## src/rtl/prio_encoder_seq.sv

```systemverilog
// rtl/prio_encoder_seq.sv - registered N-input priority encoder with request latching and valid/ready output
//
// Request pulses are latched into a pending register. Each time the output
// stage is free or being accepted, one eligible pending request is moved
// into the output stage and presented as a binary index. Selection is either
// fixed (highest index wins) or round-robin (last grant gets lowest priority).
//
// Parameters:
//   N      number of request inputs (N >= 2)
//   IDX_W  width of out_idx, derived from N; leave at its default
//   RR     0 = fixed priority, highest index wins; 1 = round-robin
//
// Ports:
//   clk          clock, all state changes on the rising edge
//   rst          synchronous reset, active-high
//   req          request pulses; a high bit sets the matching pending bit
//   mask         1 = request ineligible for grant, pending bit retained
//   out_idx      index of the granted request in the output stage
//   out_valid    out_idx holds a granted request
//   out_ready    consumer accepts out_idx when out_valid & out_ready
//   pending      current pending register
//   any_pending  OR-reduction of pending
//   overflow     sticky lost-duplicate-request flag
//
// Build option:
//   PRIO_ENCODER_SEQ_OVERFLOW_EN  when defined, overflow sets whenever a
//   request arrives for a bit that is already pending and not granted in
//   that cycle, and stays set until rst. When undefined, overflow is 0.

module prio_encoder_seq #(
    parameter int N     = 8,
    parameter int IDX_W = $clog2(N),
    parameter bit RR    = 1'b0
) (
    input  logic             clk,
    input  logic             rst,
    input  logic [N-1:0]     req,
    input  logic [N-1:0]     mask,
    output logic [IDX_W-1:0] out_idx,
    output logic             out_valid,
    input  logic             out_ready,
    output logic [N-1:0]     pending,
    output logic             any_pending,
    output logic             overflow
);

    logic [N-1:0]     pending_q, pending_d;
    logic             out_valid_q, out_valid_d;
    logic [IDX_W-1:0] out_idx_q, out_idx_d;
    logic [IDX_W-1:0] ptr_q, ptr_d;

    logic [N-1:0]     eligible;
    logic [N-1:0]     clear_onehot;
    logic [IDX_W-1:0] winner;
    logic             found;
    logic             load;
    logic [IDX_W-1:0] cand_idx;
    int               cand;

    assign eligible = pending_q & ~mask;

    // Winner selection. Fixed mode scans upward so the highest set index is
    // the last to write winner. Round-robin walks ptr-1, ptr-2, ... wrapping
    // through N-1 and ending at ptr, so the previous grant ranks last.
    always_comb begin
        winner   = '0;
        found    = 1'b0;
        cand     = 0;
        cand_idx = '0;
        if (RR) begin
            for (int i = 1; i <= N; i++) begin
                cand = int'(ptr_q) + N - i;
                if (cand >= N) begin
                    cand = cand - N;
                end
                cand_idx = IDX_W'(cand);
                if (!found && eligible[cand_idx]) begin
                    winner = cand_idx;
                    found  = 1'b1;
                end
            end
        end else begin
            for (int i = 0; i < N; i++) begin
                cand_idx = IDX_W'(i);
                if (eligible[cand_idx]) begin
                    winner = cand_idx;
                    found  = 1'b1;
                end
            end
        end
    end

    // The output stage can take a new grant when it is empty or its current
    // contents are being accepted this cycle.
    assign load = (!out_valid_q || out_ready) && (|eligible);

    always_comb begin
        clear_onehot = '0;
        if (load) begin
            clear_onehot = {{(N-1){1'b0}}, 1'b1} << winner;
        end
    end

    always_comb begin
        // A request arriving for the bit being granted re-sets it.
        pending_d   = (pending_q & ~clear_onehot) | req;
        out_valid_d = out_valid_q;
        out_idx_d   = out_idx_q;
        ptr_d       = ptr_q;
        if (load) begin
            out_valid_d = 1'b1;
            out_idx_d   = winner;
            ptr_d       = winner;
        end else if (out_valid_q && out_ready) begin
            out_valid_d = 1'b0;
        end
    end

    always_ff @(posedge clk) begin
        if (rst) begin
            pending_q   <= '0;
            out_valid_q <= 1'b0;
            out_idx_q   <= '0;
            ptr_q       <= '0;
        end else begin
            pending_q   <= pending_d;
            out_valid_q <= out_valid_d;
            out_idx_q   <= out_idx_d;
            ptr_q       <= ptr_d;
        end
    end

`ifdef PRIO_ENCODER_SEQ_OVERFLOW_EN
    logic overflow_q, overflow_d;

    // A duplicate is lost when the bit is already pending and is not being
    // moved to the output stage in the same cycle.
    always_comb begin
        overflow_d = overflow_q | (|(req & pending_q & ~clear_onehot));
    end

    always_ff @(posedge clk) begin
        if (rst) begin
            overflow_q <= 1'b0;
        end else begin
            overflow_q <= overflow_d;
        end
    end

    assign overflow = overflow_q;
`else
    assign overflow = 1'b0;
`endif

    assign out_idx     = out_idx_q;
    assign out_valid   = out_valid_q;
    assign pending     = pending_q;
    assign any_pending = |pending_q;

endmodule

```

## config.mk

```make
export PLATFORM = ihp-sg13g2
export DESIGN_NAME = prio_encoder_seq
export DESIGN_NICKNAME = d
export VERILOG_FILES = /design/src/rtl/prio_encoder_seq.sv
export SDC_FILE = /design/constraint.sdc
export NUM_CORES = 1
export LEC_CHECK = 0
export ABC_AREA = 0
export ABC_CLOCK_PERIOD_IN_PS = 1430
export BUFFER_PORTS_ARGS = -buffer_cell sg13g2_buf_1
export CORE_AREA = 25 25 88 91
export DETAILED_ROUTE_END_ITERATION = 10
export DIE_AREA = 0 0 113 116
export REMOVE_ABC_BUFFERS = 1
export SYNTH_ARGS = -nofsm -noshare
export SYNTH_HDL_FRONTEND = slang
export SYNTH_SLANG_ARGS = --single-unit
```

## constraint.sdc

```tcl
create_clock -name clk -period 1.43 [get_ports clk]
set_input_delay 0.286 -clock clk [delete_from_list [all_inputs] [get_ports clk]]
set_output_delay 0.286 -clock clk [all_outputs]
set_load 0.005 [all_outputs]
```

==> metrics.csv, run 1 <==
metric,value,unit
status,finished clean,
wl_metal2,1.53,mm
powerDensity,459,mW/mm2
synth_cells,85,
finalHoldViolCount,0,
insertedDiodeCount,0,
grt_max_degree,7,
slew_headroom,88.8,%
yosysSeqAreaShare,46.6,%
ys_warn_count,1,
fanout_violations,0,
layout_common_cells,"32 x buf_1, 12 x a21oi_1, 12 x dfrbpq_1, 12 x tiehi",
finalCriticalPeriod,1.13,ns
nWellTaps,0,
regArea,588,um2
setup_slack,0.302,ns
vias_per_cell,5.24,
peakVddDrop,3.04,mV
wire_per_inst,23.4,um
fp.dieArea,0.0131,mm2
drt_pass1_iterations,4,
start_util,31.5,%
synth.distinct_cells,23,
yosysTopAreaCellShare,46.6,%
power,0.000725,W
synth.area.top_cells,"dfrbpq_1 47%, a21oi_1 8.6%, nor2b_1 6.5%",
tightest_slew,0.282,ns
path_clk_slew,0.07,ns
syn-cell-area,0.00126,mm2
p_leak,153,nW
dp_hpwl,2.58,mm
multiInputGateArea,601,um2
use_metal3,5.15,%
grt_pass1_wl,4.67,mm
layout.cells.non_filler,129,
fp.dieW,113,um
utilization,39.4,%
ioPinCount,33,
cap_violations,0,
avgSynthCellArea,14.9,um2
critPathMaxFanout,5,
route.metal4.wl,88,um
wl,3.02,mm
finalSetupTns,0,ns
ys_ff_latch,12,
end_kind,flop,
grt_pass1_vias,717,
drt_iter0_drc,48,
vias,676,
postCtsSetupBuffers,0,
metal2_usage,8.51,%
crit_required,1.47,ns
hp-class,input pin to flop,
io_buffers,31,
ant_nets,0,
final_common_cell,buf_1,
insertion_delay,0.17,ns
finalClockSkew,0.00127,ns
crit_type,flop to flop,
dp_cells,126,
grt_usage,3.33,%
gp_congestion,0.520,
cts_tree,built,
num_rows,17,
setup_violations,0,
drive_above_1_share,5.43,%
ctsHoldBuffers,0,
crit_path_start_kind,flop,
final_max_slew_viol_count,0,
ctsResizeCount,0,
gr-total-overflow,0,
worstPathArrival,1.17,ns
pre_cts_slack,0.208,ns
metal4_usage,0,%
post-route-drc-count,0,
chipHeight,116,um
grt_busiest_layer,Metal2,
clockBufferDepth,2,
antenna_found_initial,0,
core,0.00401,mm2
fillers,274,
syn_to_final_growth,25.1,%
period_share,78.9,%
yosys.area.top_type,dfrbpq_1,
wl_metal3,1.40,mm
cts_htree_levels,1,
fmax,887,MHz
clockRootBuffer,buf_2,
cts.sinks,12,
nNetsFinal,150,
cts_made_buffers,3,
rsz0062_at_grt,no,
metal layers:
metal | part of all wire [%] | vias up
Metal3 | 46 | 12
Metal1 | - | 373
Metal4 | 2.9 | 0
Metal2 | 51 | 291
Metal5 | 0 | -
worst max-delay path: stages (launching register included):
cell and delay (ns):
dfrbpq_1 0.22, nor2b_1 0.13, nor4_2 0.23, a21oi_1 0.22
and2_1 0.13, nor3_1 0.08
Yosys cell counts (all sizes together):
| cell type | instances |
|---|---|
| tiehi | 1 |
| and2 | 2 |
| inv | 7 |
| nor4 | 4 |
| nand4 | 1 |
| tielo | 1 |
| buf | 1 |
| dlygate4sd2 | 1 |
| nand3 | 2 |
| nor2 | 6 |
| or2 | 3 |
| dfrbpq | 12 |
| nand2 | 3 |
| a21o | 3 |
| a221oi | 1 |
| or3 | 1 |
| o21ai | 9 |
| a21oi | 12 |
| nand2b | 5 |
| nor2b | 9 |
| nor3 | 1 |
state kept, by name (all words and copies together) (netlist names):
| register | count |
|---|---|
| out_idx | 3 |
| out_valid | 1 |
| pending | 8 |
cell type report:
cell class / count / area share (%)
tie cells: 13 / 5.97
inverters: 7 / 2.41
repair buffers: 32 / 14.7
flip-flops and latches: 12 / 37.2
multi-input cells: 62 / 38.0
clock buffers: 3 / 1.72
report_power, final:
group / total (W) / internal [W] / switching [W]
Clock: 0.000110 / 0.0000421 / 0.0000681
Sequential: 0.000496 / 0.000481 / 0.0000142
Combinational: 0.000119 / 0.0000557 / 0.0000637
Total: 0.000725 / 0.000579 / 0.000146
per-stage QoR:
stage	cell area [um2]	hold slack, ns
3_5_place_dp	1550	0.295
3_3_place_gp	1550	0.289
6_report	1580	0.270
5_1_grt	1580	0.265
4_1_cts	1580	0.264
2_1_floorplan	1320	0.280
worst paths after layout:
| check | from | endpoint | slack (ns) | depth (start not counted) |
|---|---|---|---|---|
| worst max-delay path | pending[7] | out_idx[0] | 0.30 | 5 |
| worst min-delay path | req[6] | pending[6] | 0.27 | 3 |
| worst max register to register | pending[7] | out_idx[0] | 0.30 | 5 |
| worst min register to register | out_idx[2] | out_idx[2] | 0.31 | 2 |
kinds of logic (layout without fill, tap and decap cells):
group,count (synthesis),count (layout),synth area share [%]
other,2,13,1.15
AO/OA/AOI/OAI,25,25,19.3
buffers and inverters,9,42,4.74
AND/OR/NAND/NOR,37,37,28.3
flip-flops,12,12,46.6
No activity file was read; power rests on OpenSTA's default activity.
==> run 2, diff against run 1 <==
--- a/config.mk
+++ b/config.mk
@@ -6,7 +6,7 @@
 export NUM_CORES = 1
 export LEC_CHECK = 0
 export ABC_AREA = 0
-export ABC_CLOCK_PERIOD_IN_PS = 1430
+export ABC_CLOCK_PERIOD_IN_PS = 990
 export BUFFER_PORTS_ARGS = -buffer_cell sg13g2_buf_1
 export CORE_AREA = 25 25 88 91
 export DETAILED_ROUTE_END_ITERATION = 10
==> constraint.sdc (replaced) <==
create_clock -name clk -period 0.99 [get_ports clk]
set_input_delay 0.198 -clock clk [delete_from_list [all_inputs] [get_ports clk]]
set_output_delay 0.198 -clock clk [all_outputs]
set_load 0.005 [all_outputs]
==> run 2 against run 1 <==
  * The flow now finishes with violations (setup timing)
  * Clock power up 51%
  * Utilization up 6.9 points
  * Die area unchanged
  * Largest power group unchanged
==> metrics.csv, run 2 (synthesized netlist as in run 1, its figures left out) <==
metric,value,unit,change
final_max_slew_viol_count,0,,unchanged
dpl_cell_area,0.00174,mm2,+12%
drt_iter0_drc,76,,+58%
cts_htree_levels,1,,unchanged
powerDensity,605,mW/mm2,+32%
finalCriticalPeriod,1.07,ns,-0.0606 ns
endpoint,pending[1],,
core,0.00401,mm2,unchanged
fp.dieArea,0.0131,mm2,unchanged
fanout_violations,0,,unchanged
ant_nets,0,,unchanged
start_util,31.5,%,unchanged
cts_made_buffers,3,,unchanged
cts.sinks,12,,unchanged
ioPinCount,33,,unchanged
multiInputGateArea,657,um2,+9.4%
insertion_delay,0.18,ns,about the same
gr-total-overflow,0,,unchanged
largest_register_ffs,8,,unchanged
utilization,46.3,%,+6.9 points
io_buffers,31,,unchanged
reg2regPathDepth,7,,+2
wire_per_inst,23.4,um,about the same
wl,3.66,mm,+21%
drt_pass1_iterations,4,,unchanged
wl_metal2,1.98,mm,+29%
cp_cell_sequence,buf_2 -> nand2b_1 -> a21o_1 -> a221oi_1 -> buf_2 -> o21ai_1 -> a21oi_1,,
r2r-start,pending[2],,
wl_metal3,1.48,mm,+5.3%
chipHeight,116,um,unchanged
gp_congestion,0.511,,-1.8%
grt_pass1_vias,815,,+14%
reg2reg_slack,-0.08,ns,-0.38 ns
syn_to_final_growth,47.0,%,
finalHoldViolCount,0,,unchanged
slew_headroom,92.9,%,+4.1 points
final_common_cell,buf_1,,
setup_slack,-0.0774,ns,-0.379 ns
slowest_stage,dfrbpq_1,,
power,0.00112,W,+55%
layout_common_cells,"50 x buf_1, 12 x tiehi, 11 x a21oi_1, 11 x buf_2, 11 x dfrbpq_1",,
hp-class,input pin to flop,,
tightest_slew,0.178,ns,-0.103 ns
path_clk_slew,0.08,ns,about the same
insertedDiodeCount,0,,unchanged
p_leak,140,nW,-9.0%
cp_common_cell,buf_2,,
post-route-drc-count,0,,unchanged
vias,807,,+19%
finalSetupTns,-0.282,ns,-0.282 ns
design_area,0.00186,mm2,+17%
crit_path_start_kind,flop,,
grt_max_degree,7,,unchanged
vias_per_cell,5.17,,-1.3%
fmax,937,MHz,+5.7%
worst-path-stages,7,,+2
worstPathArrival,1.12,ns,-0.05 ns
startpoint,pending[2],,
regArea,590,um2,+0.31%
ctsHoldBuffers,0,,unchanged
antenna_found_initial,0,,unchanged
whs,0.183,ns,-0.0870 ns
violations,setup timing,,
finalClockSkew,0.00746,ns,+0.00619 ns
crit_type,flop to flop,,
reg2reg_to,pending[1],,
end_kind,flop,,
cp_top_family,compound AO/OA/AOI/OAI gates,,
peakVddDrop,6.84,mV,+120%
nNetsFinal,177,,+18%
rsz0062_at_grt,yes,,
num_rows,17,,unchanged
route.metal4.wl,202,um,+130%
cts_tree,built,,
critical_path.max_stage_delay,0.21,ns,-0.02 ns
dp_hpwl,2.94,mm,+14%
clockBufferDepth,2,,unchanged
grt_usage,3.86,%,+0.52 points
hp-start,req[2],,
crit_required,1.04,ns,-0.43 ns
grt_pass1_wl,5.34,mm,+14%
period_share,108,%,+29 points
critPathMaxFanout,4,,-1
cap_violations,0,,unchanged
nWellTaps,0,,unchanged
fp.dieW,113,um,unchanged
fillers,266,,-2.9%
status,"complete, but fails checks",,
setup_violations,6,,+6
clockRootBuffer,buf_2,,
drive_above_1_share,17.9,%,+13 points
critical_path_buf_inv_count,2,,+2
-- run 2: changes by cell type in the layout (fill, tap and decap cells not counted), moves of 2 or more --
cell     delta
buf_1      +18
buf_2       +8
nor4_2      +2
nor2b_1     -6
nor4_1      -2
nor2b_2     +6
-- run 2: cell type report --
| cell class | count | share of cell area [%] |
|---|---|---|
| flip-flops and latches | 12 | 31.8 |
| inverters | 7 | 2.05 |
| multi-input cells | 62 | 35.4 |
| tie cells | 13 | 5.08 |
| clock buffers | 3 | 1.47 |
| repair buffers | 59 | 24.2 |
-- run 2: worst min-delay path by stage --
| stage | end | slack [ns] | cells past startpoint |
|---|---|---|---|
| CTS | pending[0] | 0.18 | 3 |
| global route | pending[1] | 0.16 | 3 |
| finish | pending[2] | 0.18 | 3 |
| floorplan | out_idx[1] | 0.25 | 1 |
| global placement | out_idx[1] | 0.29 | 2 |
| detailed placement | out_idx[2] | 0.29 | 2 |
-- run 2: timing repair --
action / CTS / global route
setup endpoints to repair: 8 / 10
pin swaps: 8 / 9
resized for setup: 5 / 14
setup buffers: 1 / 2
cloned: 0 / 0
-- run 2: metrics by stage --
| stage | setup slack [ns] | std cells |
|---|---|---|
| global route | -0.177 | 156 |
| finish | -0.0774 | 156 |
| global placement | -0.0386 | 151 |
| detailed placement | -0.0799 | 151 |
| CTS | -0.0344 | 155 |
| floorplan | 0.0373 | 94 |
-- run 2: routing by layer --
layer	global-route usage, %	vias to the layer above	part of all wire [%]
Metal1	-	430	-
Metal5	0	-	0
Metal4	0	0	5.5
Metal3	5.60	30	40
Metal2	10.3	347	54
-- run 2: where the power goes --
part           internal, W  switching, W
combinational     0.000123      0.000126
sequential        0.000696     0.0000119
clock            0.0000610      0.000105
total             0.000879      0.000243
-- run 2: worst register-to-register path, delay by kind of cell, from the launching register on --
kind,cells,stage delay (ns)
buffers and inverters,2,0.22
AOI/OAI and AO/OA,4,0.45
DFF,1,0.21
and+or+nand+nor,1,0.07
==> run 3, diff against run 2 <==
--- a/config.mk
+++ b/config.mk
@@ -8,9 +8,13 @@
 export ABC_AREA = 0
 export ABC_CLOCK_PERIOD_IN_PS = 990
 export BUFFER_PORTS_ARGS = -buffer_cell sg13g2_buf_1
-export CORE_AREA = 25 25 88 91
+export CELL_PAD_IN_SITES_DETAIL_PLACEMENT = 1
+export CELL_PAD_IN_SITES_GLOBAL_PLACEMENT = 2
+export CORE_MARGIN = 25
+export CORE_UTILIZATION = 26
 export DETAILED_ROUTE_END_ITERATION = 10
-export DIE_AREA = 0 0 113 116
+export MAX_ROUTING_LAYER = Metal4
+export PLACE_DENSITY_LB_ADDON = 0.1
 export REMOVE_ABC_BUFFERS = 1
 export SYNTH_ARGS = -nofsm -noshare
 export SYNTH_HDL_FRONTEND = slang
==> run 3 against run 2 <==
  * Hold slack got worse by 0.0052 ns
  * Wire length increased by 1.9%
  * Highest routed layer is now Metal3
  * Design area increased by 2.1%
  * Sequential power increased by 0.6%
  * Critical path type unchanged
  * The run still ends with setup timing unresolved
  * Count of clock-buffer cells in the layout unchanged
  * Largest cell class unchanged
  * Sequential share of layout area decreased by 0.54 points
  * Setup slack improved by 0.042 ns
  * Critical path depth unchanged
  * Final cell count increased by 1.9%
  * Flip-flop and latch count unchanged
  * First-iteration DRC count decreased by 45%
==> metrics.csv, run 3 (synthesized netlist as in run 1, its figures left out) <==
metric,value,unit,change
status,"complete, but fails checks",,
violations,setup timing,,
crit_path_start_kind,flop,,
p_clk_share,14.3,%,-0.5 points
swShare,21.6,%,-0.11 points
crit_type,flop to flop,,
nWellTaps,0,,unchanged
grt_max_degree,7,,unchanged
largest_register_ffs,8,,unchanged
critPathMaxFanout,4,,unchanged
wl_metal3,1.63,mm,+10%
finalHoldViolCount,0,,unchanged
power_frac_seq,62.9,%,about the same
drive_above_1_share,22.0,%,+4.1 points
finalCriticalPeriod,1.02,ns,-0.0424 ns
end_kind,flop,,
wire_per_inst,23.4,um,about the same
grt_pass1_vias,868,,+6.5%
final_common_cell,buf_1,,
grt_pass1_wl,5.80,mm,+8.6%
drt_iter0_drc,42,,-45%
nNetsFinal,180,,+1.7%
slew_headroom,93.5,%,+0.65 points
antenna_found_initial,0,,unchanged
powerDensity,596,mW/mm2,-1.4%
cts.sinks,12,,unchanged
wl_metal2,2.10,mm,+6.3%
path_clk_slew,0.07,ns,about the same
fmax,976,MHz,+4.1%
drt_pass1_iterations,4,,unchanged
dpl_cell_area,0.00174,mm2,unchanged
cts_htree_levels,1,,unchanged
cts_made_buffers,3,,unchanged
utilization,40.3,%,-6.0 points
peakVddDrop,2.98,mV,-56%
final_max_slew_viol_count,0,,unchanged
pre_cts_slack,-0.111,ns,-0.0314 ns
p_leak,165,nW,+18%
core,0.00470,mm2,+17%
num_rows,18,,+1
period_share,104,%,-4.3 points
clockRootBuffer,buf_2,,
dp_hpwl,3.13,mm,+6.5%
design_area,0.00189,mm2,+2.1%
start_util,26.9,%,-4.6 points
fp.dieW,120,um,+5.9%
worstPathArrival,1.07,ns,-0.05 ns
hp-class,input pin to flop,,
post-route-drc-count,0,,unchanged
fanout_violations,0,,unchanged
vias_per_cell,4.91,,-5.0%
cap_violations,0,,unchanged
crit_required,1.04,ns,about the same
gr-total-overflow,0,,unchanged
ant_nets,0,,unchanged
chipHeight,120,um,+3.2%
route.metal4.wl,0,um,-100%
power_switching,0.000243,W,about the same
rsz0062_at_grt,yes,,
io_buffers,31,,unchanged
clockBufferDepth,2,,unchanged
wl,3.73,mm,+1.9%
layout_common_cells,"51 x buf_1, 14 x buf_2, 12 x tiehi",,
finalClockSkew,0.00157,ns,-0.00589 ns
syn_to_final_growth,50.0,%,
fp.dieArea,0.0143,mm2,+9.3%
cts_tree,built,,
gp_congestion,0.606,,+19%
ctsHoldBuffers,0,,unchanged
ioPinCount,33,,unchanged
insertion_delay,0.17,ns,about the same
p_int,0.000886,W,+0.72%
combPwrFrac,22.8,%,+0.6 points
insertedDiodeCount,0,,unchanged
grt_usage,5.24,%,+1.4 points
vias,781,,-3.2%
setup_slack,-0.0350,ns,+0.0424 ns
tightest_slew,0.162,ns,-0.0162 ns
setup_violations,3,,-3
## run 3: changes by cell type in the layout (fill, tap and decap cells not counted), sizes merged
cell and delta:
buf +3
## run 3: worst paths after layout
kind,from,to,depth (start not counted),slack [ns]
worst max-delay path,pending[6],pending[5],7,-0.03
worst min-delay path,req[6],pending[6],3,0.18
worst max register to register,pending[6],pending[5],7,-0.03
worst min register to register,out_idx[1],out_idx[1],2,0.31
## run 3: through the flow
step / total power (W) / hold WS, ns / instances / setup TNS [ns]
after floorplan: 0.000830 / 0.251 / 94 / 0
after global placement: 0.000942 / 0.293 / 152 / -0.510
after detailed placement: 0.000945 / 0.296 / 152 / -0.686
after CTS: 0.00113 / 0.165 / 157 / -0.0953
after global routing: 0.00120 / 0.165 / 159 / -0.756
final: 0.00113 / 0.178 / 159 / -0.0726
## run 3: routing by layer
metal	vias to the layer above	track usage (%)	part of all wire, %
Metal5	-	-	0
Metal4	0	0	0
Metal1	434	-	-
Metal3	0	5.75	44
Metal2	347	9.82	56
## run 3: final cells by class
| type | count | area (um2) |
|---|---|---|
| fillers | 375 | 2810 |
| multi-input cells | 62 | 673 |
| flip-flops and latches | 12 | 591 |
| repair buffers | 62 | 470 |
| tie cells | 13 | 94.3 |
| inverters | 7 | 38.1 |
| clock buffers | 3 | 27.2 |
## run 3: what timing repair did
action,CTS,global route
setup buffers,5,3
pin swaps,16,12
setup endpoints to repair,10,12
resized for setup,17,10
## run 3: power groups by stage
stage                     clock network [W]  registers (W)  logic [W]
after floorplan                           0       0.000725   0.000105
after detailed placement                  0       0.000719   0.000226
final                              0.000161       0.000711   0.000258
after global placement                    0       0.000718   0.000224
after CTS                          0.000180       0.000708   0.000246
after global routing               0.000198       0.000711   0.000290
## run 3: worst max-delay path, stage by stage, from the launching register on
cell and delay [ns]:
dfrbpq_2 0.20, nor2b_2 0.13, buf_2 0.10, nor2_2 0.04
a221oi_1 0.13, buf_2 0.14, o21ai_1 0.09, a21oi_1 0.07
